--- config.mk ---
export PLATFORM = asap7
export DESIGN_NAME = sync_fifo_flags
export DESIGN_NICKNAME = d
export VERILOG_FILES = /design/src/rtl/sync_fifo_flags.sv
export SDC_FILE = /design/constraint.sdc
export NUM_CORES = 1
export LEC_CHECK = 0
export BUFFER_PORTS_ARGS = -buffer_cell BUFx2_ASAP7_75t_R
export CORE_UTILIZATION = 50
export CORNER = BC
export CTS_BUF_LIST = BUFx8_ASAP7_75t_R BUFx16f_ASAP7_75t_R
export DETAILED_ROUTE_END_ITERATION = 8
export PLACE_DENSITY = 0.73
export REMOVE_ABC_BUFFERS = 1
export SLEW_MARGIN = 20
export SYNTH_ARGS = -nofsm -noshare
export SYNTH_HDL_FRONTEND = slang
export SYNTH_SLANG_ARGS = --single-unit
export TNS_END_PERCENT = 50
--- constraint.sdc ---
# times in ps, capacitances in fF
create_clock -name clk -period 470 [get_ports clk]
set_clock_uncertainty 10 [all_clocks]
set_input_delay 70.5 -clock clk [delete_from_list [all_inputs] [get_ports clk]]
set_output_delay 70.5 -clock clk [all_outputs]
set_load 0.5 [all_outputs]
--- src/rtl/sync_fifo_flags.sv ---
// sync_fifo_flags: single-clock FIFO that can use all DEPTH entries. It reports
// occupancy, almost-full/almost-empty against fixed thresholds, and sticky
// overflow/underflow flags. It also has a synchronous clear and a read-valid
// strobe.
//
// Optional build macro: SYNC_FIFO_FWFT_EN selects first-word-fall-through mode.
// In that mode data_out presents the head word combinationally and
// rd_valid = !empty. When the macro is undefined, data_out is registered with
// 1-cycle latency and rd_valid pulses once per popped word.
//
// Ports:
//   clk          rising-edge clock
//   rst_n        asynchronous active-low reset
//   clr          synchronous clear (pointers, read output, error flags)
//   w_en/data_in write request and data
//   r_en         read request
//   data_out     read data
//   rd_valid     data_out carries a popped word
//   full/empty/almost_full/almost_empty/count  occupancy status
//   overflow/underflow                         sticky error flags
module sync_fifo_flags #(
  parameter int DATA_WIDTH = 8,
  parameter int DEPTH      = 16,
  parameter int AF_LEVEL   = DEPTH - 4,
  parameter int AE_LEVEL   = 4
) (
  input  logic                     clk,
  input  logic                     rst_n,
  input  logic                     clr,
  input  logic                     w_en,
  input  logic [DATA_WIDTH-1:0]    data_in,
  input  logic                     r_en,
  output logic [DATA_WIDTH-1:0]    data_out,
  output logic                     rd_valid,
  output logic                     full,
  output logic                     empty,
  output logic                     almost_full,
  output logic                     almost_empty,
  output logic [$clog2(DEPTH):0]   count,
  output logic                     overflow,
  output logic                     underflow
);

  localparam int AW = $clog2(DEPTH);
  localparam logic [AW:0] DEPTH_C = DEPTH[AW:0];
  localparam logic [AW:0] AF_C    = AF_LEVEL[AW:0];
  localparam logic [AW:0] AE_C    = AE_LEVEL[AW:0];
  localparam logic [AW:0] PTR_ONE = {{AW{1'b0}}, 1'b1};

  logic [DATA_WIDTH-1:0] mem [DEPTH];
  logic [AW:0]           wr_ptr_reg;
  logic [AW:0]           rd_ptr_reg;
  logic                  overflow_reg;
  logic                  underflow_reg;
  logic                  wr_accept;
  logic                  rd_accept;

  // The extra MSB on each pointer tells a full FIFO apart from an empty one,
  // so a plain modular difference gives the occupancy 0..DEPTH.
  assign count        = wr_ptr_reg - rd_ptr_reg;
  assign full         = (count == DEPTH_C);
  assign empty        = (count == '0);
  assign almost_full  = (count >= AF_C);
  assign almost_empty = (count <= AE_C);
  assign overflow     = overflow_reg;
  assign underflow    = underflow_reg;

  // Clear wins over both requests, so nothing is accepted during clr.
  assign wr_accept = w_en && !full && !clr;
  assign rd_accept = r_en && !empty && !clr;

  // Storage is not reset; contents only matter between the pointers.
  always_ff @(posedge clk) begin
    if (wr_accept) begin
      mem[wr_ptr_reg[AW-1:0]] <= data_in;
    end
  end

  always_ff @(posedge clk or negedge rst_n) begin
    if (!rst_n) begin
      wr_ptr_reg    <= '0;
      rd_ptr_reg    <= '0;
      overflow_reg  <= 1'b0;
      underflow_reg <= 1'b0;
    end else if (clr) begin
      wr_ptr_reg    <= '0;
      rd_ptr_reg    <= '0;
      overflow_reg  <= 1'b0;
      underflow_reg <= 1'b0;
    end else begin
      if (wr_accept) begin
        wr_ptr_reg <= wr_ptr_reg + PTR_ONE;
      end
      if (rd_accept) begin
        rd_ptr_reg <= rd_ptr_reg + PTR_ONE;
      end
      if (w_en && full) begin
        overflow_reg <= 1'b1;
      end
      if (r_en && empty) begin
        underflow_reg <= 1'b1;
      end
    end
  end

`ifdef SYNC_FIFO_FWFT_EN
  // Head word falls through; its value is meaningless while empty.
  assign data_out = mem[rd_ptr_reg[AW-1:0]];
  assign rd_valid = !empty;
`else
  logic [DATA_WIDTH-1:0] data_out_reg;
  logic                  rd_valid_reg;

  always_ff @(posedge clk or negedge rst_n) begin
    if (!rst_n) begin
      data_out_reg <= '0;
      rd_valid_reg <= 1'b0;
    end else if (clr) begin
      data_out_reg <= '0;
      rd_valid_reg <= 1'b0;
    end else begin
      rd_valid_reg <= rd_accept;
      if (rd_accept) begin
        data_out_reg <= mem[rd_ptr_reg[AW-1:0]];
      end
    end
  end

  assign data_out = data_out_reg;
  assign rd_valid = rd_valid_reg;
`endif

endmodule

# After elaboration in Yosys (flattened, before gate mapping)

Memory sizes are Yosys's and may differ from the RTL's.
Index checks and enable logic that the tools add are counted.
Widths: inputs -> output; s select.

Memories: 1
Bits in writable memories: 128
Bits in registers: 21
Logic and storage cells: 40

Mux-type cells: 13
Equality and inequality tests: 1
$lt $le $gt $ge: 2
$add $sub $neg: 3
Reductions and logical operators: 14

Memory list:

| memory | words | width | rd ports | clocked after memory_dff | write ports | RTL line | RTL |
|---|---|---|---|---|---|---|---|
| mem    | 16    | 8     | 1        | 0                        | 1           | 50       | `logic [DATA_WIDTH-1:0] mem [DEPTH];` |

Operators with widths:

| operator            | number |
|---|---|
| $mux 5              | 4 |
| $mux 8              | 2 |
| $add 5x1->5 const B | 2 |
| $reduce_bool 2->1   | 4 |
| $mux 1              | 7 |
| $logic_and 1x1->1   | 6 |
| $eq 5x5->1 const B  | 1 |
| $ge 5x4->1 const B  | 1 |
| $le 5x3->1 const B  | 1 |
| $logic_not 5->1     | 1 |
| $sub 5x5->5         | 1 |
| $logic_not 1->1     | 3 |

# Depth between registers and ports, before layout

Gate-level depths: netlist of run 1.

Depth in word-level cells: 7
Mapped depth: 12

# Worst setup path after synthesis of run 1

Ideal clock, no wire load.

Path type: register -> output
Start: register rd_ptr_reg[0]
End: output port full
Data arrival time: 289.9 ps
Path buffers: 3
Path slack: 99.6 ps
Stages on the path, launching flop included: 12
Cell sequence: DFFASRHQNx1 > INVx1 > BUFx2 > AND2x2 > FAx1 > XNOR2x2 > XNOR2x2 > NAND2x1 > NOR3x2 > BUFx3 > BUFx2 > AND2x2

Cells in the longest elaborated chain, start to end: 2

RTL lines:

| item                   | RTL line | RTL |
|---|---|---|
| from (decl)            | 52       | `logic [AW:0] rd_ptr_reg;` |
| from (signal assigned) | 95       | `rd_ptr_reg <= rd_ptr_reg + PTR_ONE;` |
| $sub 5x5->5            | 60       | `assign count = wr_ptr_reg - rd_ptr_reg;` |
| $eq 5x5->1             | 61       | `assign full = (count == DEPTH_C);` |
| to (decl)              | 35       | `output logic full,` |

No other way between the ends.

# Final worst setup path of run 1

Start: register wr_ptr_reg[0]
End: memory mem[10][4]

Cells in the longest elaborated chain, start to end: 7

RTL lines:

| item                           | RTL line | RTL |
|---|---|---|
| from (decl)                    | 51       | `logic [AW:0] wr_ptr_reg;` |
| from (signal assigned)         | 92       | `wr_ptr_reg <= wr_ptr_reg + PTR_ONE;` |
| $sub 5x5->5                    | 60       |  |
| $eq 5x5->1                     | 61       |  |
| $logic_not 1->1                | 69       | `assign wr_accept = w_en && !full && !clr;` |
| $logic_and 1x1->1 (2 in a row) | 69       |  |
| $mux 1                         | 74       | `if (wr_accept) begin` |
| $mux 1 (not written as such)   | 75       | `mem[wr_ptr_reg[AW-1:0]] <= data_in;` |
| to (decl)                      | 50       |  |

Several ways; a longest one is shown, not always the timed one.

==> results of run 1 <==
[worst max-delay path by stage]
| stage | from | to | slack [ps] | cells after the start |
|---|---|---|---|---|
| after floorplan | rd_ptr_reg[1] | wr_ptr_reg[4] | -586 | 8 |
| after global placement | wr_ptr_reg[0] | rd_ptr_reg[1] | 84 | 9 |
| after detailed placement | wr_ptr_reg[0] | rd_ptr_reg[1] | 82 | 9 |
| after CTS | wr_ptr_reg[0] | empty | 47 | 9 |
| after global routing | wr_ptr_reg[0] | empty | 33 | 9 |
| final | wr_ptr_reg[0] | mem[10][4] | 43 | 9 |
[layout by cell type, fill, tap and decap left out, types with 5 or more instances in the layout]
cell type    netlist  layout
TIEHIx1            1      21
AOI21x1           27      27
INVx1            153     152
AND2x2             6       6
OA21x2           131     131
DFFHQNx1         128     128
BUFx2             88      32
NOR2x1             8       8
OR3x1             14      14
AOI221x1           6       6
OR2x2              9       9
NAND2x1           83      83
BUFx3             10       5
OA33x2            16      16
OR4x1              5       5
OA211x2           69      69
AO21x1            15      15
DFFASRHQNx1       21      21
BUFx16f            0      18
AO211x2          129     129
[synth_stat cells (3+ instances only)]
library cell,number
DFFHQNx1,128
AO211x2,129
NAND2x1,83
AOI21x1,27
NOR2x1,8
DFFASRHQNx1,21
OR4x1,5
BUFx3,10
AOI211x1,4
AOI221x1,6
AO21x1,15
OR3x1,14
INVx1,153
XNOR2x2,4
OA21x2,131
AND2x2,6
OR2x2,9
OA33x2,16
OA211x2,69
AO32x1,3
BUFx2,88
[per-layer routing]
| metal | part of all wire [%] | up-vias | global-route usage [%] |
|---|---|---|---|
| M3 | 48 | 509 | 18.5 |
| M7 | 0 | - | 0 |
| M5 | 1.8 | 0 | 2.06 |
| M6 | 0 | 0 | 0 |
| M4 | 10 | 41 | 2.13 |
| M1 | - | 3265 | - |
| M2 | 40 | 4785 | 24.7 |
[area by class of cell]
type                       instances  area, sq um  share of cell area, %
multi-input combinational        546         74.9                   52.0
clock inverter                    13         2.89                   2.01
timing repair buffer              41         3.65                   2.53
inverter                         156         6.91                   4.80
clock buffer                      19         5.95                   4.13
tap                              120         3.50                   2.43
tie                               21        0.919                  0.638
sequential                       149         45.3                   31.5
[through the flow]
| step | TNS [ps] | instances |
|---|---|---|
| after detailed placement | 0 | 1033 |
| final | 0 | 1065 |
| after CTS | 0 | 1065 |
| after floorplan | -83594 | 872 |
| after global routing | 0 | 1065 |
| after global placement | 0 | 1033 |
[cells by family (layout without fill, tap and decap cells)]
| logic type | Yosys count | in the layout | synth area share [%] |
|---|---|---|---|
| AOI/OAI and AO/OA | 406 | 406 | 45.8 |
| buffers and inverters | 255 | 229 | 10.6 |
| DFF | 149 | 149 | 33.7 |
| and+or+nand+nor | 132 | 132 | 8.93 |
| xor gates and xnor gates | 6 | 6 | 0.716 |
| adders and majority gates | 2 | 2 | 0.249 |
| other | 1 | 21 | 0.0325 |
[power breakdown]
group	switching [mW]	internal [mW]	leakage, nW
logic	0.771	0.469	50.8
clock network	0.261	0.389	7.28
registers	0.0879	0.690	22.3
total	1.12	1.55	80.4
==> results.cfg, run 1 <==
[setup_path]
cp_max_fo = 81
reg2regPathDepth = 9
cp_top_family = compound AO/OA/AOI/OAI gates
critPathRequiredTime_ps = 512
crit_buf_inv = 1
slowest_stage = DFFASRHQNx1
end_kind = flip-flop
critPathArrivalTime_ps = 469
slowest_delay_ps = 70
critPathKind = flip-flop to flip-flop
startpoint_type = flip-flop
crit_chain = AND2x2 > FAx1 > XNOR2x2 > XNOR2x2 > NAND2x1 > NOR3x2 > BUFx6f > AOI21x1 > OA21x2
r2r-start = wr_ptr_reg[0]
rr_endpoint = mem[10][4]
cp_common_cell = XNOR2x2
r2r_slack_ps = 43

[synthesis]
synthCells = 951
async_flop_share_pct = 14.1
yosys.area.top_type_share_pct = 27.8
ys.flop_type = DFFHQNx1
synth.area.top_cells = DFFHQNx1 (28%), AO211x2 (22%), OA21x2 (9.9%)
ys_warn_count = 1
syn-cell-area_sq_um = 134
yosysTopAreaCell = DFFHQNx1
synth_seq_area_share_pct = 33.7
ys_ff_latch = 149
synthDistinctLibCells = 39
syn_area_per_cell_sq_um = 0.141

[drt]
drtAntennaViolNets = 0
wl_per_cell_um = 2.56
dr.pass1.iters = 4
drtIter0Drc = 281
m2_length_mm = 1.10
wl_m3_mm = 1.30
vias = 8600
drc = 0
wl_mm = 2.73
via_per_inst = 8.08
wl_m4_um = 278

[floorplan]
die_area_sq_um = 339
die_h_um = 18.4
fp.dieW_um = 18.4
start_util_pct = 50.7
coreArea_sq_um = 265
row_count = 60
io_pins = 33

[final_layout]
postLayoutCoreUtil_pct = 54.3
final_area_sq_um = 144
fillers = 1246
n_antenna_cell = 0
drive_above_1_share_pct = 47.5
layout.nets = 946
largest_reg_flops = 128
area_growth_pct = 7.05

[placement]
port_buffers = 32
dp_hpwl_mm = 1.70
place_ws_ps = 81.9
gp_congestion = 0.556
dpl_cell_area_sq_um = 135

[timing]
fmax_ghz = 2.34
hold_ws_ps = 10.4
grt_setup_unrepaired = no
hold_viol = 0
finalCriticalPeriod_ps = 427
tightest_slew_ps = 240
slew_headroom_pct = 25.0
drv_slew = 0
fin_crit_sh_pct = 90.8
setup_violations = 0
finalWorstSetupSlack_ps = 43.0

[clock_network]
cts_tree = built
cts_max_path_buffers = 2
cts-root-buf = BUFx8
postCtsSetupBuffers = 0
cts-resized-gates = 0
htreeDepth = 4
cts_buffers = 17
clock_latency_ps = 63
postCtsHoldBufs = 0
clk_pin_slew_ps = 11
cts_sinks = 149

[power]
power_density_nw_per_um2 = 18500
power_mw = 2.67
vdd_drop_max_uv = 18700
leakage_nw = 80.4

[global_routing]
grt_usage_pct = 9.67
grt_pass1_vias = 7639
gr-total-overflow = 0
grt_pass1_wl_mm = 4.18
grt_max_degree = 83

[run_status]
outcome = finished, final reports clean

[worst_hold_path]
hold_class = input port to async pin

[flow_run]
cap_violations = 0
Power figures use the tool's default switching activity.
==> inputs of run 2 (changes only) <==
--- a/config.mk
+++ b/config.mk
@@ -11,6 +11,7 @@
 export CTS_BUF_LIST = BUFx8_ASAP7_75t_R BUFx16f_ASAP7_75t_R
 export DETAILED_ROUTE_END_ITERATION = 8
 export PLACE_DENSITY = 0.73
+export RECOVER_POWER = 50
 export REMOVE_ABC_BUFFERS = 1
 export SLEW_MARGIN = 20
 export SYNTH_ARGS = -nofsm -noshare
==> run 2 against run 1 <==
  * Critical path depth unchanged
  * Wire length barely moved
  * Maximum frequency shrank 6.4%
==> results.cfg, run 2 (synthesis gave the netlist of run 1 again) <==
[run_status]
outcome = finished, final reports clean

[floorplan]
start_util_pct = 50.7
io_pins = 33
die_area_sq_um = 339
coreArea_sq_um = 265
fp.dieW_um = 18.4
die_h_um = 18.4
row_count = 60

[drt]
via_per_inst = 8.11
dr.pass1.iters = 4
wl_per_cell_um = 2.56
drtAntennaViolNets = 0
drc = 0
wl_mm = 2.73
drtIter0Drc = 282
m2_length_mm = 1.11
wl_m3_mm = 1.30
vias = 8642
wl_m4_um = 264

[placement]
gp_congestion = 0.556
port_buffers = 32
dp_hpwl_mm = 1.70

[power]
leakage_nw = 80.2
power_density_nw_per_um2 = 18500
power_mw = 2.66
vdd_drop_max_uv = 18400

[clock_network]
cts_tree = built
cts_sinks = 149
clock_latency_ps = 64
htreeDepth = 4
cts_buffers = 17
postCtsHoldBufs = 0
clk_pin_slew_ps = 11
cts-root-buf = BUFx8
cts_max_path_buffers = 2
postCtsSetupBuffers = 0
cts-resized-gates = 0

[setup_path]
cp_max_fo = 53
startpoint = wr_ptr_reg[0]
r2r_slack_ps = 14
critPathArrivalTime_ps = 499
rr_endpoint = mem[3][5]
end_kind = flip-flop
startpoint_type = flip-flop
reg2regPathDepth = 9
endpoint = mem[3][5]
r2r-start = wr_ptr_reg[0]
critPathKind = flip-flop to flip-flop
critPathRequiredTime_ps = 512

[worst_hold_path]
hold_class = input port to async pin

[timing]
slew_headroom_pct = 25.0
setup_violations = 0
drv_slew = 0
fmax_ghz = 2.19
hold_viol = 0
tightest_slew_ps = 240
fin_crit_sh_pct = 97.1
finalCriticalPeriod_ps = 456
grt_setup_unrepaired = no
fin_tns_setup_ps = 0

[flow_run]
cap_violations = 0

[final_layout]
layout.nets = 946
n_antenna_cell = 0
postLayoutCoreUtil_pct = 54.3
drive_above_1_share_pct = 47.5
largest_reg_flops = 128
area_growth_pct = 6.96
mostFrequentLayoutCell = INVx1
final_cell_mix = INVx1 (152), OA21x2 (131), AO211x2 (129), DFFHQNx1 (128), NAND2x1 (83)
fillers = 1248

[global_routing]
grt_pass1_wl_mm = 4.18
grt_usage_pct = 9.67
gr-total-overflow = 0
grt_max_degree = 83
grt_pass1_vias = 7639
-- run 2: changes by cell type in the layout (fill, tap and decap cells not counted) --
cell,previous run,this run
BUFx2,32,35
BUFx3,5,3
BUFx6f,3,2
INVx2,2,3
INVx3,3,2
-- run 2: cell type report --
class                           instances  area, sq um  area share, %
Clock inverter                         13         2.89           2.01
Timing Repair Buffer                   41         3.54           2.46
Clock buffer                           19         5.95           4.14
Tap cell                              120         3.50           2.43
Sequential cell                       149         45.3           31.5
Tie cell                               21        0.919          0.639
Inverter                              156         6.90           4.79
Multi-Input combinational cell        546         74.9           52.0
-- run 2: how the worst min path moves through the flow --
stage | startpoint | to | slack, ps
floorplan | data_out[0] | data_out[0] | 33
global placement | mem[14][4] | mem[14][4] | 36
detailed placement | mem[14][3] | mem[14][3] | 36
CTS | rst_n | overflow | 10
global route | rst_n | wr_ptr_reg[4] | 10
finish | rst_n | data_out[6] | 10
-- run 2: through the flow --
stage / std cells / area, sq um / hold slack, ps / worst slack [ps]
detailed placement: 1033 / 135 / 35.6 / 81.9
global placement: 1033 / 135 / 35.5 / 84.4
CTS: 1065 / 144 / 10.1 / 47.3
floorplan: 872 / 128 / 33.3 / -586
global route: 1065 / 144 / 10.1 / 19.6
finish: 1065 / 144 / 10.4 / 13.8
-- run 2: routing by layer --
metal / track usage [%] / share of wire, %
M5: 2.06 / 1.8
M3: 18.5 / 48
M7: 0 / 0
M6: 0 / 0
M2: 24.7 / 41
M4: 2.13 / 9.7
-- run 2: worst max-delay path, cell delays in order (launching register included) --
cell         delay (ps)
DFFASRHQNx1          70
AND2x2               29
FAx1                 27
OA21x2               22
OA211x2              23
NOR2x2               19
INVx2                57
BUFx3                67
AOI21x1              48
OA21x2               29
-- run 2: where the power goes --
group,internal [mW],leakage (nW),total (mW),switching (mW)
Sequential,0.690,22.3,0.778,0.0878
Clock,0.389,7.28,0.650,0.261
Combinational,0.464,50.6,1.23,0.771
Total,1.54,80.2,2.66,1.12
==> inputs of run 3 (changes only) <==
==> constraint.sdc (replaced) <==
# times in ps, capacitances in fF
create_clock -name clk -period 470 [get_ports clk]
set_clock_uncertainty 10 [all_clocks]
set_input_delay 70.5 -clock clk [delete_from_list [all_inputs] [get_ports clk]]
set_output_delay 70.5 -clock clk [all_outputs]
set_load 1 [all_outputs]
==> run 3 against run 2 <==
  * Wire length grew 0.37%
  * Final cell count grew 0.38%
  * Non-clock buffer count rose by 4
  * First-iteration DRC count decreased by 1.4%
  * Count of clock-buffer cells in the layout is 3 higher
  * Core utilization down 0.25 points
  * Largest power group unchanged
==> results.cfg, run 3 (synthesis gave the netlist of run 1 again) <==
[setup_path]
slowest_stage = DFFASRHQNx1
crit_buf_inv = 3
startpoint_type = flip-flop
cp_max_fo = 71
critPathArrivalTime_ps = 479
slowest_delay_ps = 72
crit_chain = INVx1 > NAND2x1 > OA211x2 > NOR2x1 > INVx3 > BUFx24 > AOI21x1 > OA21x2
critPathKind = flip-flop to flip-flop
end_kind = flip-flop
critPathRequiredTime_ps = 508
cp_top_family = buffers and inverters

[drt]
drtIter0Drc = 278
vias = 8702
wl_per_cell_um = 2.56
drtAntennaViolNets = 0
dr.pass1.iters = 4
drc = 0
via_per_inst = 8.14
wl_mm = 2.74

[floorplan]
io_pins = 33
start_util_pct = 50.7
row_count = 60
die_area_sq_um = 339
die_h_um = 18.4
fp.dieW_um = 18.4
coreArea_sq_um = 265

[final_layout]
drive_above_1_share_pct = 47.4
multi_input_area_sq_um = 74.7
final_area_sq_um = 143
final_cell_mix = INVx1 (153), OA21x2 (131), AO211x2 (129), DFFHQNx1 (128), NAND2x1 (83)
n_antenna_cell = 0
layout.nets = 950
fillers = 1264
mostFrequentLayoutCell = INVx1
area_growth_pct = 6.46
register_area_sq_um = 45.3
largest_reg_flops = 128

[run_status]
outcome = finished, final reports clean

[global_routing]
grt_usage_pct = 9.66
gr-total-overflow = 0
grt_pass1_vias = 7548
grt_max_degree = 75
grt_pass1_wl_mm = 4.17

[timing]
drv_slew = 0
tightest_slew_ps = 222
finalCriticalPeriod_ps = 440
setup_violations = 0
slew_headroom_pct = 30.6
hold_viol = 0
finalWorstSetupSlack_ps = 29.6
grt_setup_unrepaired = no
fin_crit_sh_pct = 93.7
fmax_ghz = 2.27

[power]
power_mw = 2.70
vdd_drop_max_uv = 13300
power_density_nw_per_um2 = 18900
leakage_nw = 80.8

[clock_network]
cts-root-buf = BUFx8
cts_buffers = 17
cts-resized-gates = 0
clock_latency_ps = 61
htreeDepth = 4
cts_max_path_buffers = 2
clk_pin_slew_ps = 11
postCtsHoldBufs = 0
postCtsSetupBuffers = 0
cts_tree = built
cts_sinks = 149

[placement]
port_buffers = 32
place_ws_ps = 95.3
gp_congestion = 0.565
dpl_cell_area_sq_um = 136
dp_hpwl_mm = 1.74

[flow_run]
cap_violations = 0

[worst_hold_path]
hold_class = input port to async pin
-- run 3: area by class of cell --
type	count	share of cell area, %
clock buffers	22	4.73
multi-input cells	546	52.2
repair buffers	45	2.79
clock inverters	10	0.784
tie cells	21	0.642
well taps	120	2.44
flip-flops and latches	149	31.6
inverters	156	4.83
-- run 3: worst paths after layout --
check                              start       endpoint  slack [ps]  cells after the start
max                        rd_ptr_reg[3]     mem[10][3]          30                      8
min                                rst_n  rd_ptr_reg[0]          11                      1
max reg2reg                rd_ptr_reg[3]     mem[10][3]          30                      8
min reg2reg                   mem[14][6]     mem[14][6]          36                      2
max in group asynchronous          rst_n    data_out[3]         418                      1
min in group clk                    w_en       overflow          29                      3
-- run 3: where the power goes --
part	total, mW	internal [mW]	switching (mW)
logic	1.27	0.481	0.786
clock network	0.663	0.424	0.239
registers	0.773	0.691	0.0821
-- run 3: metal layers --
| metal | global-route usage (%) | vias to the layer above | wire length [um] |
|---|---|---|---|
| M5 | 1.77 | 0 | 33 |
| M3 | 18.4 | 499 | 1320 |
| M7 | 0 | - | 0 |
| M2 | 25.2 | 4898 | 1120 |
| M1 | - | 3275 | - |
| M6 | 0 | 0 | 0 |
| M4 | 1.87 | 30 | 263 |
-- run 3: metrics by stage --
step,instances,TNS (ps),utilization (%),hold WS [ps]
after global placement,1037,0,51.1,35.7
after CTS,1069,0,54.1,11.2
final,1069,0,54.0,10.7
after detailed placement,1037,0,51.1,35.7
after global routing,1069,0,54.0,10.7
after floorplan,872,-83826,-,33.3
-- run 3: worst register-to-register path, stage by stage (launching register included) --
cell	delay, ps
DFFASRHQNx1	72
INVx1	32
NAND2x1	15
OA211x2	36
NOR2x1	31
INVx3	53
BUFx24	48
AOI21x1	107
OA21x2	25
